==> src/rtl/rr_bus_arbiter.sv <==
// rr_bus_arbiter
//   Round-robin arbiter with bus-hold and timeout for a shared single-master
//   bus. The owner keeps the grant while it holds its request, up to MAX_HOLD
//   consecutive cycles (0 = unlimited). Ownership then passes to the next
//   requester in circular order, always with one dead cycle between owners.
//
// Ports
//   clk      rising-edge clock
//   rst      asynchronous active-low reset
//   req      per-requester level-sensitive request (req[i] <-> gnt[i])
//   gnt      one-hot-or-zero grant, registered
//   gnt_id   index of the current owner, 0 when the bus is idle
//   busy     high while any gnt bit is high
//   timeout  one-cycle pulse in the dead cycle after a forced release
module rr_bus_arbiter #(
    parameter int N        = 4,
    parameter int MAX_HOLD = 8,
    localparam int IW      = (N > 1) ? $clog2(N) : 1
) (
    input  logic          clk,
    input  logic          rst,
    input  logic [N-1:0]  req,
    output logic [N-1:0]  gnt,
    output logic [IW-1:0] gnt_id,
    output logic          busy,
    output logic          timeout
);

    // Counter must be at least one bit wide even when the timeout is disabled
    localparam int HW = (MAX_HOLD > 0) ? $clog2(MAX_HOLD + 1) : 1;
    localparam logic [HW-1:0] HOLD_MAX = HW'(MAX_HOLD);

    typedef enum logic [0:0] {
        IDLE  = 1'b0,
        GRANT = 1'b1
    } state_t;

    state_t          state_r;
    logic [IW-1:0]   ptr_r;
    logic [IW-1:0]   owner_r;
    logic [HW-1:0]   hold_cnt_r;

    logic            win_found_s;
    logic [IW-1:0]   win_idx_s;
    int              cand_s;
    logic            at_limit_s;

    // Explicit modulo-N increment; plain truncation would be wrong for non-power-of-2 N
    function automatic logic [IW-1:0] wrap_inc(input logic [IW-1:0] idx);
        logic [IW-1:0] nxt;
        if (idx == IW'(N - 1)) begin
            nxt = {IW{1'b0}};
        end else begin
            nxt = idx + IW'(1'b1);
        end
        return nxt;
    endfunction

    // Circular priority search starting at ptr; the first hit in search order wins
    always_comb begin
        win_found_s = 1'b0;
        win_idx_s   = {IW{1'b0}};
        cand_s      = 32'sd0;
        for (int k = 32'sd0; k < N; k++) begin
            cand_s = int'(ptr_r) + k;
            cand_s = (cand_s >= N) ? (cand_s - N) : cand_s;
            if (req[cand_s] && !win_found_s) begin
                win_found_s = 1'b1;
                win_idx_s   = cand_s[IW-1:0];
            end else begin
                win_found_s = win_found_s;
            end
        end
    end

    // Hold budget exhausted (never true when the timeout is disabled)
    always_comb begin
        if (MAX_HOLD != 0) begin
            at_limit_s = (hold_cnt_r >= HOLD_MAX);
        end else begin
            at_limit_s = 1'b0;
        end
    end

    // Arbitration FSM with registered outputs
    always_ff @(posedge clk or negedge rst) begin
        if (!rst) begin
            state_r    <= IDLE;
            ptr_r      <= {IW{1'b0}};
            owner_r    <= {IW{1'b0}};
            hold_cnt_r <= {HW{1'b0}};
            gnt        <= {N{1'b0}};
            gnt_id     <= {IW{1'b0}};
            busy       <= 1'b0;
            timeout    <= 1'b0;
        end else begin
            case (state_r)
                IDLE: begin
                    timeout <= 1'b0;
                    if (win_found_s) begin
                        state_r    <= GRANT;
                        owner_r    <= win_idx_s;
                        hold_cnt_r <= HW'(1'b1);
                        gnt        <= {{(N-1){1'b0}}, 1'b1} << win_idx_s;
                        gnt_id     <= win_idx_s;
                        busy       <= 1'b1;
                    end else begin
                        gnt        <= {N{1'b0}};
                        gnt_id     <= {IW{1'b0}};
                        busy       <= 1'b0;
                    end
                end
                GRANT: begin
                    if (req[owner_r] && !at_limit_s) begin
                        // Saturate so an unlimited hold cannot wrap the counter
                        if (hold_cnt_r != {HW{1'b1}}) begin
                            hold_cnt_r <= hold_cnt_r + HW'(1'b1);
                        end else begin
                            hold_cnt_r <= hold_cnt_r;
                        end
                        timeout <= 1'b0;
                    end else begin
                        // Release or forced release: dead cycle, pointer moves past owner
                        state_r    <= IDLE;
                        ptr_r      <= wrap_inc(owner_r);
                        hold_cnt_r <= {HW{1'b0}};
                        gnt        <= {N{1'b0}};
                        gnt_id     <= {IW{1'b0}};
                        busy       <= 1'b0;
                        timeout    <= req[owner_r];
                    end
                end
                default: begin
                    state_r    <= IDLE;
                    ptr_r      <= {IW{1'b0}};
                    owner_r    <= {IW{1'b0}};
                    hold_cnt_r <= {HW{1'b0}};
                    gnt        <= {N{1'b0}};
                    gnt_id     <= {IW{1'b0}};
                    busy       <= 1'b0;
                    timeout    <= 1'b0;
                end
            endcase
        end
    end

endmodule

==> config.mk <==
export PLATFORM = asap7
export DESIGN_NAME = rr_bus_arbiter
export DESIGN_NICKNAME = d
export VERILOG_FILES = /design/src/rtl/rr_bus_arbiter.sv
export SDC_FILE = /design/constraint.sdc
export NUM_CORES = 1
export LEC_CHECK = 0
export BUFFER_PORTS_ARGS = -buffer_cell BUFx2_ASAP7_75t_R
export CORE_MARGIN = 1.5
export CORE_UTILIZATION = 56
export CORNER = WC
export CTS_CLUSTER_DIAMETER = 5
export DETAILED_ROUTE_END_ITERATION = 6
export GPL_ROUTABILITY_DRIVEN = 0
export PLACE_DENSITY = 0.78
export SLEW_MARGIN = 15
export SYNTH_ARGS = -nofsm -noshare
export SYNTH_HDL_FRONTEND = slang
export SYNTH_SLANG_ARGS = --single-unit
==> constraint.sdc <==
# times in ps, capacitances in fF
create_clock -name clk -period 519 [get_ports clk]
set_input_delay 103.8 -clock clk [delete_from_list [all_inputs] [get_ports clk]]
set_output_delay 103.8 -clock clk [all_outputs]
set_load 0.5 [all_outputs]
==> asap7_excerpts/config.mk <==
# Some lines of asap7/config.mk
# A value set with ?= is a default, which the design's own settings replace.
export DONT_USE_CELLS          = *x1p*_ASAP7* *xp*_ASAP7*
export DONT_USE_CELLS          += SDF* ICG*
export IO_PLACER_H             ?= M4
export IO_PLACER_V             ?= M5
export MIN_ROUTING_LAYER       ?= M2
export MIN_CLK_ROUTING_LAYER   ?= M4
export MAX_ROUTING_LAYER       ?= M7
==> asap7_excerpts/tech.lef <==
# Some lines of asap7/lef/asap7_tech_1x_201209.lef
LAYER M1
  TYPE ROUTING ;
  DIRECTION VERTICAL ;
  PITCH 0.036 ;
  WIDTH 0.018 ;
END M1
LAYER M2
  TYPE ROUTING ;
  DIRECTION HORIZONTAL ;
  WIDTH 0.018 ;
  PITCH 0.045 0.036 ;
END M2
LAYER M3
  TYPE ROUTING ;
  DIRECTION VERTICAL ;
  PITCH 0.036 ;
  WIDTH 0.018 ;
END M3
LAYER M4
  TYPE ROUTING ;
  DIRECTION HORIZONTAL ;
  PITCH 0.048 ;
  WIDTH 0.024 ;
END M4
LAYER M5
  TYPE ROUTING ;
  DIRECTION VERTICAL ;
  PITCH 0.048 ;
  WIDTH 0.024 ;
END M5
LAYER M6
  TYPE ROUTING ;
  DIRECTION HORIZONTAL ;
  PITCH 0.064 ;
  WIDTH 0.032 ;
END M6
LAYER M7
  TYPE ROUTING ;
  DIRECTION VERTICAL ;
  PITCH 0.064 ;
  WIDTH 0.032 ;
  TYPE ROUTING ;
  DIRECTION VERTICAL ;
END M7
# Some lines of asap7/lef/asap7sc7p5t_28_R_1x_220121a.lef
SITE asap7sc7p5t
  CLASS CORE ;
  SIZE 0.054 BY 0.270 ;
END asap7sc7p5t
==> asap7_excerpts/setRC.tcl <==
# Some lines of asap7/setRC.tcl
# kohm/um and fF/um, for estimates until the routed wires are extracted.
set_layer_rc -layer M2 -resistance 4.62311E-02 -capacitance 1.84542E-01
set_layer_rc -layer M3 -resistance 3.63251E-02 -capacitance 1.53955E-01
set_layer_rc -layer M4 -resistance 2.03083E-02 -capacitance 1.89434E-01
set_layer_rc -layer M5 -resistance 1.93005E-02 -capacitance 1.71593E-01
set_layer_rc -layer M6 -resistance 1.18619E-02 -capacitance 1.76146E-01
set_layer_rc -layer M7 -resistance 1.25311E-02 -capacitance 1.47030E-01
set_wire_rc -signal -resistance 3.23151E-02 -capacitance 1.73323E-01
set_wire_rc -clock -resistance 5.13971E-02 -capacitance 1.44549E-01
==> asap7_excerpts/cells.lib <==
/* An excerpt, not the whole library; the values are those that the flow read. It holds, for a
   selection of cell families, the type with the most instances after synthesis (run 1). Some cells
   of the worst setup path after synthesis (run 1) are included. Some of that path's arcs have their
   delay table, with only the index points near the path's slews and loads. Of an arc's conditions,
   only those that set its delay on the path are kept. Units and nominal conditions, the same in
   each file, are given once. Everything else is left out. */
/* asap7/lib/NLDM/asap7sc7p5t_AO_RVT_SS_nldm_211120.lib.gz */
library (asap7sc7p5t_AO_RVT_SS_nldm_211120) {
  delay_model : table_lookup;
  capacitive_load_unit (1,ff);
  leakage_power_unit : "1pW";
  time_unit : "1ps";
  voltage_unit : "1V";
  nom_temperature : 100;
  nom_voltage : 0.63;
  operating_conditions (PVT_0P63V_100C) {
    process : 1;
    temperature : 100;
    voltage : 0.63;
  }
  cell (AO21x1_ASAP7_75t_R) {
    area : 0.08748;
    leakage_power () {
      value : 1595.57;
    }
    pin (Y) {
      direction : output;
      function : "(A1 * A2) + (B)";
      max_capacitance : 46.08;
    }
    pin (A1) {
      direction : input;
      capacitance : 0.514506;
    }
    pin (A2) {
      direction : input;
      capacitance : 0.528252;
    }
    pin (B) {
      direction : input;
      capacitance : 0.529141;
    }
  }
}
/* asap7/lib/NLDM/asap7sc7p5t_INVBUF_RVT_SS_nldm_220122.lib.gz */
library (asap7sc7p5t_INVBUF_RVT_SS_nldm_211120) {
  lu_table_template (delay_template_7x7_x1) {
    variable_1 : input_net_transition;
    variable_2 : total_output_net_capacitance;
  }
  cell (BUFx6f_ASAP7_75t_R) {
    area : 0.1458;
    pin (Y) {
      direction : output;
      function : "A";
      max_capacitance : 184.32;
      timing () {
        related_pin : "A";
        timing_sense : positive_unate;
        timing_type : combinational;
        cell_rise (delay_template_7x7_x1) {
          index_1 ("10, 20, 40");
          index_2 ("2.88, 5.76");
          values ( \
            "22.4354, 26.2877", \
            "26.0903, 29.8465", \
            "32.6793, 36.4116" \
          );
        }
      }
    }
    pin (A) {
      direction : input;
      capacitance : 1.11924;
    }
  }
  cell (INVx1_ASAP7_75t_R) {
    area : 0.04374;
    leakage_power () {
      value : 707.158;
    }
    pin (Y) {
      direction : output;
      function : "!A";
      max_capacitance : 46.08;
    }
    pin (A) {
      direction : input;
      capacitance : 0.578766;
    }
  }
}
/* asap7/lib/NLDM/asap7sc7p5t_OA_RVT_SS_nldm_211120.lib.gz */
library (asap7sc7p5t_OA_RVT_SS_nldm_211120) {
  lu_table_template (delay_template_7x7_x1) {
    variable_1 : input_net_transition;
    variable_2 : total_output_net_capacitance;
  }
  cell (OA211x2_ASAP7_75t_R) {
    area : 0.11664;
    leakage_power () {
      value : 2244.72;
    }
    pin (Y) {
      direction : output;
      function : "(A1 * B * C) + (A2 * B * C)";
      max_capacitance : 92.16;
      timing () {
        related_pin : "B";
        timing_sense : positive_unate;
        timing_type : combinational;
        when : "(A1 * A2 * C)";
        cell_fall (delay_template_7x7_x1) {
          index_1 ("5, 10");
          index_2 ("1.44, 2.88, 5.76");
          values ( \
            "52.6754, 58.8834, 68.6641", \
            "54.3689, 60.5942, 70.3764" \
          );
        }
      }
      timing () {
        related_pin : "C";
        timing_sense : positive_unate;
        timing_type : combinational;
        when : "(A1 * !A2 * B)";
        cell_rise (delay_template_7x7_x1) {
          index_1 ("10, 20, 40");
          index_2 ("1.44, 2.88");
          values ( \
            "40.7108, 47.2193", \
            "42.9382, 49.4566", \
            "46.8606, 53.3155" \
          );
        }
      }
    }
    pin (A1) {
      direction : input;
      capacitance : 0.452518;
    }
    pin (A2) {
      direction : input;
      capacitance : 0.481403;
    }
    pin (B) {
      direction : input;
      capacitance : 0.364942;
    }
    pin (C) {
      direction : input;
      capacitance : 0.375156;
    }
  }
}
/* asap7/lib/NLDM/asap7sc7p5t_SEQ_RVT_SS_nldm_220123.lib */
library (asap7sc7p5t_SEQ_RVT_SS_nldm_220123) {
  lu_table_template (delay_template_7x7) {
    variable_1 : input_net_transition;
    variable_2 : total_output_net_capacitance;
  }
  cell (DFFASRHQNx1_ASAP7_75t_R) {
    area : 0.37908;
    leakage_power () {
      value : 4004.39;
    }
    pin (QN) {
      direction : output;
      function : "IQN";
      max_capacitance : 46.08;
      timing () {
        related_pin : "CLK";
        timing_sense : non_unate;
        timing_type : rising_edge;
        cell_rise (delay_template_7x7) {
          index_1 ("5, 10");
          index_2 ("0.72, 1.44, 2.88");
          values ( \
            "75.4111, 83.5419, 97.0244", \
            "77.2531, 85.3986, 98.8772" \
          );
        }
      }
    }
    pin (CLK) {
      direction : input;
      capacitance : 0.433982;
    }
    pin (D) {
      direction : input;
      capacitance : 0.527811;
    }
    pin (RESETN) {
      direction : input;
      capacitance : 0.704025;
    }
    pin (SETN) {
      direction : input;
      capacitance : 1.02641;
    }
    ff (IQN,IQNN) {
      clear : "!SETN";
      clocked_on : "CLK";
      next_state : "!D";
      preset : "!RESETN";
    }
  }
}
/* asap7/lib/NLDM/asap7sc7p5t_SIMPLE_RVT_SS_nldm_211120.lib.gz */
library (asap7sc7p5t_SIMPLE_RVT_SS_nldm_211120) {
  lu_table_template (delay_template_7x7_x1) {
    variable_1 : input_net_transition;
    variable_2 : total_output_net_capacitance;
  }
  cell (NAND2x1_ASAP7_75t_R) {
    area : 0.08748;
    pin (Y) {
      direction : output;
      function : "(!A) + (!B)";
      max_capacitance : 46.08;
      timing () {
        related_pin : "A";
        timing_sense : negative_unate;
        timing_type : combinational;
        cell_fall (delay_template_7x7_x1) {
          index_1 ("10, 20");
          index_2 ("0.72, 1.44");
          values ( \
            "12.0322, 15.2586", \
            "14.6827, 18.1063" \
          );
        }
      }
    }
    pin (A) {
      direction : input;
      capacitance : 0.924899;
    }
    pin (B) {
      direction : input;
      capacitance : 0.924444;
    }
  }
  cell (NAND2x2_ASAP7_75t_R) {
    area : 0.1458;
    pin (Y) {
      direction : output;
      function : "(!A) + (!B)";
      max_capacitance : 92.16;
      timing () {
        related_pin : "B";
        timing_sense : negative_unate;
        timing_type : combinational;
        cell_rise (delay_template_7x7_x1) {
          index_1 ("20, 40, 80");
          index_2 ("1.44, 2.88, 5.76");
          values ( \
            "17.7064, 22.496, 32.0957", \
            "23.2688, 29.5775, 39.4848", \
            "31.0298, 39.5017, 52.8463" \
          );
        }
      }
    }
    pin (A) {
      direction : input;
      capacitance : 1.79122;
    }
    pin (B) {
      direction : input;
      capacitance : 1.91095;
    }
  }
  cell (OR3x2_ASAP7_75t_R) {
    area : 0.10206;
    pin (Y) {
      direction : output;
      function : "(A) + (B) + (C)";
      max_capacitance : 92.16;
      timing () {
        related_pin : "C";
        timing_sense : positive_unate;
        timing_type : combinational;
        cell_fall (delay_template_7x7_x1) {
          index_1 ("10, 20, 40");
          index_2 ("2.88, 5.76");
          values ( \
            "61.8733, 71.9907", \
            "63.8102, 73.986", \
            "67.4627, 77.6124" \
          );
        }
      }
    }
    pin (A) {
      direction : input;
      capacitance : 0.54974;
    }
    pin (B) {
      direction : input;
      capacitance : 0.50876;
    }
    pin (C) {
      direction : input;
      capacitance : 0.538296;
    }
  }
}
After elaboration in Yosys (flattened, before gate mapping). Index checks and enable logic that the tools add are counted.

Muxes and demuxes: 44. Reduce and logical (&&, ||, !) cells: 11. $lt $le $gt $ge: 10. Add/sub/neg operators: 9. Bitwise gates (word level): 2. Shift operators: 1. Eq/ne operators: 5.

Operator list (number): $lt 32x4->1 const B (4); $mux 32 (4); $mux 4 (5); $mux 1 (17); $pmux 4 s2 (2); $mux 2 (7); $sub 3x3->4 const B (3); $bmux 1 s2 (5); $ge 3x3->1 const B (3); $add 2x2->3 const B (2); $pmux 1 s2 (3); $reduce_and 2->1 (3); $add 4x1->4 const B (1); $ge 4x4->1 const B (1); $logic_and 1x1->1 (4); $logic_not 1->1 (4); $ne 2x2->1 const B (2); $ne 4x4->1 const B (1); $pmux 2 s2 (1); $shl 1x2->4 const A (1); $sub 2x3->4 const B (1); $add 2x1->3 const B (1); $ge 2x3->1 const B (1); $lt 2x3->1 const B (1); 4 further kinds (5).

Output and inout port bits: 8. Logic and storage cells: 90. Flip-flop bits (word level): 17.

Longest topological paths before layout. Gate-level depths: netlist (run 1).

Depth in word-level cells: 18. Gate-level depth with buffers: 7.

Worst setup path before layout (run 1). No wires, ideal clock.

Kind: register to register. Start point: register owner_r[0]. End point: register busy. Cell stages (with the launch flop): 8. Arrival: 354.8 ps. Buffers on the path: 2. Data required time: 486.5 ps. Path slack: 131.7 ps. Setup time: 32.5 ps. Path through: DFFASRHQNx1 BUFx6f NAND2x1 OA211x2 OR3x2 NAND2x2 OA211x2 BUFx6f.

Word-level cells in the longest chain between the ends: 4.

RTL lines: start: declaration (line 40) `logic [IW-1:0] owner_r;`; start signal: assignment (line 90) `owner_r <= {IW{1'b0}};`; start signal: assignment (line 102) `owner_r <= win_idx_s;`; start signal: assignment (line 136) `owner_r <= {IW{1'b0}};`; $bmux 1 s2 (line 114) `if (req[owner_r] && !at_limit_s) begin`; $mux 1 (not written as such) (line 114); $logic_and 1x1->1 (line 114); $ne 2x2->1 (no source line); end signal: assignment (line 106) `busy <= 1'b1;`; end signal: assignment (line 110) `busy <= 1'b0;`; end signal: assignment (line 129) `busy <= 1'b0;`; end: declaration (line 25) `output logic busy,`.

No other way between the ends. The select of a mux whose other input is x is not followed. A chain may end at the register's enable or synchronous reset.

Final worst setup path (run 1). Same ends and word-level chain as after synthesis.

Use of the excerpt's cells after synthesis (run 1).
Cells by type: INVx1 (number 19, area 0.831 um^2); DFFASRHQNx1 (number 17, area 6.444 um^2); AO21x1 (number 9, area 0.787 um^2); OA211x2 (number 4, area 0.467 um^2); NAND2x1 (number 4, area 0.350 um^2); BUFx6f (number 2, area 0.292 um^2); NAND2x2 (number 1, area 0.146 um^2); OR3x2 (number 1, area 0.102 um^2); other types (21) (number 34, area 3.805 um^2); all cells (number 91, area 13.224 um^2).

Slew, load and delay along the worst setup path after synthesis (run 1). No wires, ideal clock.

Kind: register to register. Launch clock arrival: 0.0 ps.

Arcs: DFFASRHQNx1 (pins CLK->QN, edges rise->rise, input slew 0.0 ps, load 1.12 fF, arc delay 78.1 ps, output arrival 78.1 ps); BUFx6f (pins A->Y, edges rise->rise, input slew 36.4 ps, load 5.10 fF, arc delay 34.4 ps, output arrival 112.4 ps); NAND2x1 (pins A->Y, edges rise->fall, input slew 19.0 ps, load 0.36 fF, arc delay 12.7 ps, output arrival 125.2 ps); OA211x2 (pins B->Y, edges fall->fall, input slew 9.3 ps, load 3.20 fF, arc delay 61.4 ps, output arrival 186.6 ps); OR3x2 (pins C->Y, edges fall->fall, input slew 33.4 ps, load 3.99 fF, arc delay 70.2 ps, output arrival 256.8 ps); NAND2x2 (pins B->Y, edges fall->rise, input slew 36.3 ps, load 3.11 fF, arc delay 29.0 ps, output arrival 285.8 ps); OA211x2 (pins C->Y, edges rise->rise, input slew 36.0 ps, load 1.12 fF, arc delay 44.6 ps, output arrival 330.5 ps); BUFx6f (pins A->Y, edges rise->rise, input slew 23.9 ps, load 0.53 fF, arc delay 24.3 ps, output arrival 354.8 ps).

Arrival: 354.8 ps. Data required time: 486.5 ps. Path slack: 131.7 ps.

==> key figures, run 1 <==
Floorplan
  – I/O pin total: 14
  – Die area: 61.8 µm²
  – Row cnt: 17
  – DIE HEIGHT: 7.86 µm
  – Core ar.: 22.1 µm²
  – Starting Density: 0.599
  – Die width: 7.86 µm

Place
  – Detailed Place HPWL: 181 µm
  – Dpl cells: 151
  – IO buf count: 13

Power and ir drop
  – Clock share of power: 0.139
  – LEAKAGE: 133 nW
  – Pint: 0.0000894 W
  – Peak supply drop: 3090 µV
  – Sw frac: 0.383
  – Sequential share of power: 0.387
  – Post-layout power: 0.000145 W
  – Pwr Density: 9110 nW/µm²
  – Gate power share: 0.474
  – Psw: 0.0000555 W

STA
  – Period utilisation layout: 0.752
  – Relative max-transition margin: 0.525
  – Clock tree skew after final layout: 5.32 ps
  – Setup-violating endpoint count in the final report: 0
  – Hold Vio Cnt, Final: 0
  – Min cycle time layout: 390 ps
  – Fmax: 2560 MHz
  – Max Transition Viols Final: 0
  – Setup Total Neg Slack: 0 ps
  – Unrepaired setup endpoints after global routing: no
  – Worst-Margin Slew: 152 ps
  – Hold Slack: 42.2 ps

CTS
  – Setup Buffers After CTS: 0
  – CTS Sinks: 17
  – Root Buffer: BUFx2
  – CTS H-tree depth: 1
  – Clock transition at path regs: 44 ps
  – Post_cts resized: 0
  – Hold-fix buffers at CTS: 0
  – Clock Latency Late Sink: 65 ps
  – Clock buffer count from CTS: 3
  – CTS tree: done
  – CTS max path bufs: 2

GRT
  – Vias in the first global route: 833
  – Gr ovfl total: 0
  – First-pass GRT wire length: 367 µm
  – Largest net degree at the start of global routing: 18
  – Gr usage total: 0.0471

Finish
  – Final #Nets: 128
  – P&R area growth vs syn: 20.4%
  – Layout cell share with drive strength beyond 1: 0.256
  – Finished Layout Cells: 155
  – Post-layout util: 0.722
  – ANT cells: 0

Logic synthesis
  – Register area share after synthesis: 0.487
  – Yosys top cell area share: 0.487
  – Largest family of logic cells by synthesized area: compound AO/OA/AOI/OAI gates
  – Mean post-synth cell area: 0.145 µm²
  – Synth Register Bits: 17
  – Synth Instances: 91
  – Compound-cell area share of the yosys netlist: 0.237
  – Top cells by area, synth: DFFASRHQNx1 49%, INVx1 6.3%, AO21x1 6.0%
  – Adder-Cell Fraction of Synth Area: 0
  – XOR/XNOR share of the synthesized area: 0.0121
  – Synth area leader: DFFASRHQNx1
  – Top post-synthesis cells by count: 19 x INVx1, 17 x DFFASRHQNx1, 9 x AO21x1
  – Mapped cell area: 13.2 µm²
  – Netlist cell types: 29
  – Simple-Gate Fraction of Synth Area: 0.159
  – Asr flop ratio synth: 1.00
  – Most used DFF post-synth: DFFASRHQNx1
  – Most common cell in the netlist: INVx1
  – Synth Warn #: 1

Detailed routing
  – Drt total wl: 226 µm
  – DRT iter0 DRCs: 32
  – Post-DR wirelength/cell: 1.46 µm
  – Detailed Routing Iterations Pass 1: 4
  – Drc violations: 0
  – Via/cell ratio: 5.83
  – Detail Route Antenna Nets: 0
  – Via count: 904

Setup path
  – Reg-to-Reg Start: owner_r[0]
  – Worst R2R Path Depth: 5
  – Kind of critical path: flop to flop
  – Crit. End Element: flop
  – Reg2reg end: busy
  – Critical path arrival: 434 ps
  – CP required: 563 ps
  – Worst Setup Start Kind: flop
  – Worst Path Max Fanout: 7
  – R2R Setup Slk: 129 ps

Outcome
  – Status: completed

Min path
  – Hold Crit Class: primary input to async pin

Run
  – Max Cap Violations: 0
-- registers in the layout, indices dropped and copies added, names as in the netlist --
register and cells:
gnt_id 2, timeout 1, state_r 1, owner_r 2, busy 1, ptr_r 2, gnt 4, hold_cnt_r 4
-- final cells by class --
type	instances	area [µm²]
Sequential cell	17	6.44
Fill cell	109	6.14
Multi-Input combinational cell	50	5.39
Tap cell	34	0.991
Inverter	20	0.977
Timing Repair Buffer	13	0.948
Tie cell	17	0.744
Clock buffer	4	0.423
-- critical path, stage by stage (launching register included) --
cell	delay, ps
DFFASRHQNx1	134
NAND2x1	23
OA211x2	67
OR3x2	71
NAND2x2	31
OA211x2	43
-- worst max-delay path by stage --
stage | depth (start not counted) | from | end
3_5_place_dp | 6 | req[0] | busy
4_1_cts | 5 | owner_r[0] | busy
6_report | 5 | owner_r[0] | busy
5_1_grt | 5 | owner_r[0] | busy
3_3_place_gp | 6 | req[0] | busy
2_1_floorplan | 7 | owner_r[0] | busy
-- cell usage in the layout (no fill, tap or decap), types with 3 or more instances in the layout --
cell type	n
INVx1	19
DFFASRHQNx1	17
TIEHIx1	17
BUFx2	16
AO21x1	9
NAND2x1	4
OA211x2	4
NOR2x1	4
AND3x1	4
AOI22x1	3
-- layer usage --
layer / global-route usage / vias up / wire (µm)
M1: - / 347 / -
M2: 0.100 / 488 / 85
M3: 0.0963 / 55 / 115
M4: 0.0131 / 14 / 16
M5: 0.0203 / 0 / 8
M6: 0 / 0 / 0
M7: 0 / - / 0
-- cell families after synthesis --
family | Yosys count
other cells | 1
flops | 17
compound gates | 27
simple gates | 22
xor+xnor | 1
buf+inv | 23
-- metrics by stage --
| stage | cell area, µm² | setup slack [ps] |
|---|---|---|
| 2_1_floorplan | 13.9 | 132 |
| 4_1_cts | 15.9 | 129 |
| 6_report | 15.9 | 129 |
| 5_1_grt | 15.9 | 119 |
| 3_5_place_dp | 15.5 | 119 |
| 3_3_place_gp | 15.5 | 123 |
-- power by group through the flow --
stage / Combinational [W] / Clock (W) / Sequential (W)
2_1_floorplan: 0.0000635 / 0 / 0.0000537
3_3_place_gp: 0.0000679 / 0 / 0.0000566
3_5_place_dp: 0.0000687 / 0 / 0.0000570
4_1_cts: 0.0000692 / 0.0000204 / 0.0000561
5_1_grt: 0.0000723 / 0.0000220 / 0.0000568
6_report: 0.0000688 / 0.0000201 / 0.0000561
No activity file was read; power rests on OpenSTA's default activity.
==> inputs of run 2 (changes only) <==
==> constraint.sdc (replaced) <==
# times in ps, capacitances in fF
create_clock -name clk -period 366 [get_ports clk]
set_input_delay 73.2 -clock clk [delete_from_list [all_inputs] [get_ports clk]]
set_output_delay 73.2 -clock clk [all_outputs]
set_load 0.5 [all_outputs]
==> run 2 against run 1 <==
The flow now finishes with violations (negative setup slack). Power increased by 53%. Flip-flop and latch count unchanged. First-iteration DRC count decreased by 47%. Hold slack got worse by 33 ps. Worst setup slack got worse by 130 ps. Die area unchanged. Core utilization increased by 3.6 points. Global-route usage increased by 0.14 points.
==> key figures, run 2 (same netlist as run 1, synthesis figures left out) <==
CTS
  – CTS max path bufs: 2
  – Clock buffer count from CTS: 3
  – CTS tree: done
  – Root Buffer: BUFx2
  – Clock transition at path regs: 47 ps
  – Hold-fix buffers at CTS: 0
  – Clock Latency Late Sink: 66 ps
  – CTS H-tree depth: 1
  – CTS Sinks: 17

Setup path
  – R2R Setup Slk: -0.06 ps
  – Critical Path Sink: busy
  – CP top delay family: flip-flops
  – Worst R2R Path Depth: 5
  – Kind of critical path: flop to flop
  – CP cell instances: NAND2x1 > OA211x2 > OR3x2 > NAND2x2 > OA211x2
  – Crit. End Element: flop
  – Most used cell, CP: OA211x2
  – Critical path arrival: 411 ps
  – Reg2reg end: busy
  – CP required: 411 ps
  – Reg-to-Reg Start: owner_r[0]
  – Worst Setup Start Kind: flop
  – Worst Path Max Fanout: 6
  – CP startpoint: owner_r[0]
  – Slowest cell delay on critical path: 122 ps
  – Slowest cell on crit path: DFFASRHQNx1
  – WP buf/inv: 0
  – WP depth: 5

STA
  – Max Transition Viols Final: 0
  – Worst-Margin Slew: 110 ps
  – Period utilisation layout: 1.00
  – Unrepaired setup endpoints after global routing: yes
  – Final worst setup slack: -0.0616 ps
  – Hold Slack: 9.38 ps
  – Fmax: 2730 MHz
  – Relative max-transition margin: 0.656
  – Setup-violating endpoint count in the final report: 1
  – Min cycle time layout: 366 ps
  – Clock tree skew after final layout: 5.27 ps
  – Hold Vio Cnt, Final: 0

Floorplan
  – I/O pin total: 14
  – DIE HEIGHT: 7.86 µm
  – Die area: 61.8 µm²
  – Starting Density: 0.599
  – Die width: 7.86 µm
  – Core ar.: 22.1 µm²
  – Row cnt: 17

Detailed routing
  – Post-DR wirelength/cell: 1.45 µm
  – Detail Route Antenna Nets: 0
  – Drc violations: 0
  – Via/cell ratio: 5.73
  – DRT iter0 DRCs: 17
  – Drt total wl: 237 µm
  – Detailed Routing Iterations Pass 1: 3
  – Via count: 939

Outcome
  – Status: finished with violations
  – Failing checks: negative setup slack

Run
  – Max Cap Violations: 0

Min path
  – Hold Crit Class: primary input to async pin

Place
  – Setup slack at placement: 6.54 ps
  – IO buf count: 13
  – Detailed Place HPWL: 181 µm

Power and ir drop
  – LEAKAGE: 144 nW
  – Pwr Density: 13300 nW/µm²
  – Post-layout power: 0.000222 W
  – Peak supply drop: 5890 µV

Finish
  – Final #Nets: 137
  – Commonest non-fill, non-tap cell in the layout: BUFx2
  – Post-layout util: 0.757
  – ANT cells: 0
  – P&R area growth vs syn: 26.4%
  – Reg area: 6.44 µm²
  – Most frequent cells in the layout: 25 x BUFx2, 19 x INVx1, 17 x DFFASRHQNx1, 17 x TIEHIx1, 9 x AO21x1
  – Filler instances: 112
  – Area of the multi-input gates: 5.53 µm²
  – Layout cell share with drive strength beyond 1: 0.315
  – Top Registers: gnt x4, hold_cnt_r x4

GRT
  – Vias in the first global route: 861
  – First-pass GRT wire length: 376 µm
  – Gr usage total: 0.0486
  – Largest net degree at the start of global routing: 18
  – Gr ovfl total: 0
[run 2: stage by stage]
step / instances / TNS, ps / area [µm²]
global placement: 157 / 0 / 15.9
detailed placement: 157 / 0 / 15.9
global route: 164 / -26.7 / 16.7
floorplan: 107 / -20.8 / 13.9
CTS: 161 / 0 / 16.4
finish: 164 / -0.0616 / 16.7
[run 2: area by class of cell]
| cell class | instances | area share |
|---|---|---|
| tie | 17 | 0.0445 |
| timing repair buffer | 22 | 0.0960 |
| inverter | 20 | 0.0585 |
| sequential | 17 | 0.386 |
| tap | 34 | 0.0593 |
| multi-input combinational | 50 | 0.331 |
| clock buffer | 4 | 0.0253 |
[run 2: power breakdown]
group	internal [W]	total (W)	switching, W
Clock	0.0000155	0.0000291	0.0000135
Combinational	0.0000598	0.000117	0.0000570
Sequential	0.0000616	0.0000757	0.0000141
[run 2: worst min-delay path by stage]
stage | to | slack (ps)
5_1_grt | gnt_id[1] | 7
3_5_place_dp | gnt[2] | 83
4_1_cts | gnt[3] | 11
6_report | gnt_id[1] | 9
2_1_floorplan | busy | 45
3_3_place_gp | gnt[2] | 83
[run 2: repair_timing]
item / 4_1_cts / 5_1_grt
endpoints found under the setup margin: 0 / 8
gates resized for setup: 0 / 1
setup buffers: 0 / 3
hold endpoints to repair: 0 / 0
[run 2: routing by layer]
metal | vias to the layer above | global-route usage | routed length (µm)
M1 | 364 | - | -
M2 | 506 | 0.103 | 87
M3 | 57 | 0.101 | 123
M4 | 12 | 0.0124 | 16
M5 | 0 | 0.0203 | 10
M6 | 0 | 0 | 0
M7 | - | 0 | 0
==> inputs of run 3 (changes only) <==
==> constraint.sdc (replaced) <==
# times in ps, capacitances in fF
create_clock -name clk -period 366 [get_ports clk]
set_input_delay 54.9 -clock clk [delete_from_list [all_inputs] [get_ports clk]]
set_output_delay 54.9 -clock clk [all_outputs]
set_load 0.5 [all_outputs]
==> run 3 against run 2 <==
Critical path depth unchanged. Largest cell class unchanged. Hold slack better by 7.0 ps. Cell count grew 0.61%. Global-route usage up 0.32 points. Worst setup slack better by 5.0 ps. Die area is the same. Combinational power about the same. Routed wire length increased by 4.6%. Clock power about the same. Maximum frequency increased by 1.4%. Flip-flop and latch count unchanged. The flow now finishes without violations. First-iteration DRC count grew 5.9%.
==> key figures, run 3 (same netlist as run 1, synthesis figures left out) <==
Setup path
  – R2R Setup Slk: 5 ps
  – Critical path arrival: 402 ps
  – Worst Path Max Fanout: 6
  – CP required: 407 ps
  – Worst R2R Path Depth: 5
  – Crit. End Element: flop
  – Kind of critical path: flop to flop
  – Worst Setup Start Kind: flop

Floorplan
  – Starting Density: 0.599
  – Core ar.: 22.1 µm²
  – DIE HEIGHT: 7.86 µm
  – I/O pin total: 14
  – Row cnt: 17
  – Die area: 61.8 µm²
  – Die width: 7.86 µm

STA
  – Final worst setup slack: 4.93 ps
  – Fmax: 2770 MHz
  – Hold Vio Cnt, Final: 0
  – Clock tree skew after final layout: 6.17 ps
  – Relative max-transition margin: 0.639
  – Setup-violating endpoint count in the final report: 0
  – Period utilisation layout: 0.987
  – Worst-Margin Slew: 116 ps
  – Min cycle time layout: 361 ps
  – Unrepaired setup endpoints after global routing: no
  – Max Transition Viols Final: 0

Detailed routing
  – Detail Route Antenna Nets: 0
  – Uppermost layer routed: M5
  – WL M2: 82 µm
  – M4 Routed Length: 22 µm
  – DRT iter0 DRCs: 18
  – Post-DR wirelength/cell: 1.50 µm
  – Detailed Routing Iterations Pass 1: 2
  – Drt total wl: 248 µm
  – Via/cell ratio: 5.77
  – Drc violations: 0
  – M3 wire len: 128 µm
  – Via count: 952

Finish
  – Layout cell share with drive strength beyond 1: 0.313
  – ANT cells: 0
  – Final #Nets: 138
  – Area of the multi-input gates: 5.39 µm²
  – Commonest non-fill, non-tap cell in the layout: BUFx2
  – Top Registers: gnt x4, hold_cnt_r x4
  – P&R area growth vs syn: 25.9%
  – Filler instances: 124
  – Reg area: 6.44 µm²
  – Post-layout util: 0.755
  – Most frequent cells in the layout: 26 x BUFx2, 19 x INVx1, 17 x DFFASRHQNx1, 17 x TIEHIx1, 9 x AO21x1

GRT
  – Gr usage total: 0.0518
  – Gr ovfl total: 0
  – Vias in the first global route: 914
  – Largest net degree at the start of global routing: 18
  – First-pass GRT wire length: 408 µm

CTS
  – CTS H-tree depth: 1
  – Root Buffer: BUFx2
  – Clock buffer count from CTS: 3
  – CTS tree: done
  – Clock transition at path regs: 47 ps
  – CTS Sinks: 17
  – Clock Latency Late Sink: 66 ps
  – CTS max path bufs: 2

Power and ir drop
  – Peak supply drop: 5540 µV
  – Post-layout power: 0.000219 W
  – LEAKAGE: 144 nW
  – Pwr Density: 13200 nW/µm²

Place
  – Detailed Place HPWL: 197 µm
  – Setup slack at placement: 0.661 ps
  – IO buf count: 13

Min path
  – Hold Crit Class: primary input to async pin

Outcome
  – Status: completed

Run
  – Max Cap Violations: 0
## run 3: cell count changes in the layout (fill, tap and decap cells not counted)
cell and delta:
NOR3x1 +1, NOR3x2 -1, BUFx2 +1
## run 3: path summary, 6_finish.rpt
check,startpoint,end
min,rst,gnt_id[1]
max,owner_r[0],gnt[1]
min reg2reg,gnt[2],gnt[2]
min in group clk,req[1],gnt[0]
max in group asynchronous,rst,busy
max reg2reg,owner_r[0],gnt[1]
## run 3: layer usage
layer	track usage	up-vias
M1	-	367
M2	0.104	512
M3	0.112	60
M4	0.0124	13
M5	0.0231	0
M6	0	0
M7	0	-
## run 3: timing repair
item / 4_1_cts / 5_1_grt
resized for setup: 0 / 0
setup buffers: 2 / 2
endpoints found under the setup margin: 1 / 1
hold buffers: 1 / 0
pin swaps: 0 / 1
hold endpoints to repair: 17 / 0
## run 3: where the power goes
part	switching (W)	internal, W
Clock	0.0000133	0.0000155
Sequential	0.0000137	0.0000616
Combinational	0.0000562	0.0000590
Total	0.0000832	0.000136
## run 3: worst max-delay path: stages, from the launching register on
cell and delay, ps:
DFFASRHQNx1 116, NAND2x1 22, OA211x2 66, NOR3x1 46, BUFx2 48, AO22x1 38
## run 3: final cells by class
type | count | share of cell area
multi-input combinational | 50 | 0.324
tap | 34 | 0.0595
sequential | 17 | 0.387
inverter | 20 | 0.0587
timing repair buffer | 23 | 0.101
clock buffer | 4 | 0.0254
tie | 17 | 0.0447
## run 3: metrics by stage
step | instances | hold WS [ps] | instance area [µm²] | setup TNS, ps
floorplan | 107 | 26.7 | 13.9 | -20.8
global placement | 156 | 76.8 | 15.9 | 0
detailed placement | 156 | 78.2 | 15.9 | 0
CTS | 163 | 16.9 | 16.5 | 0
global route | 165 | 14.3 | 16.7 | 0
finish | 165 | 16.4 | 16.7 | 0
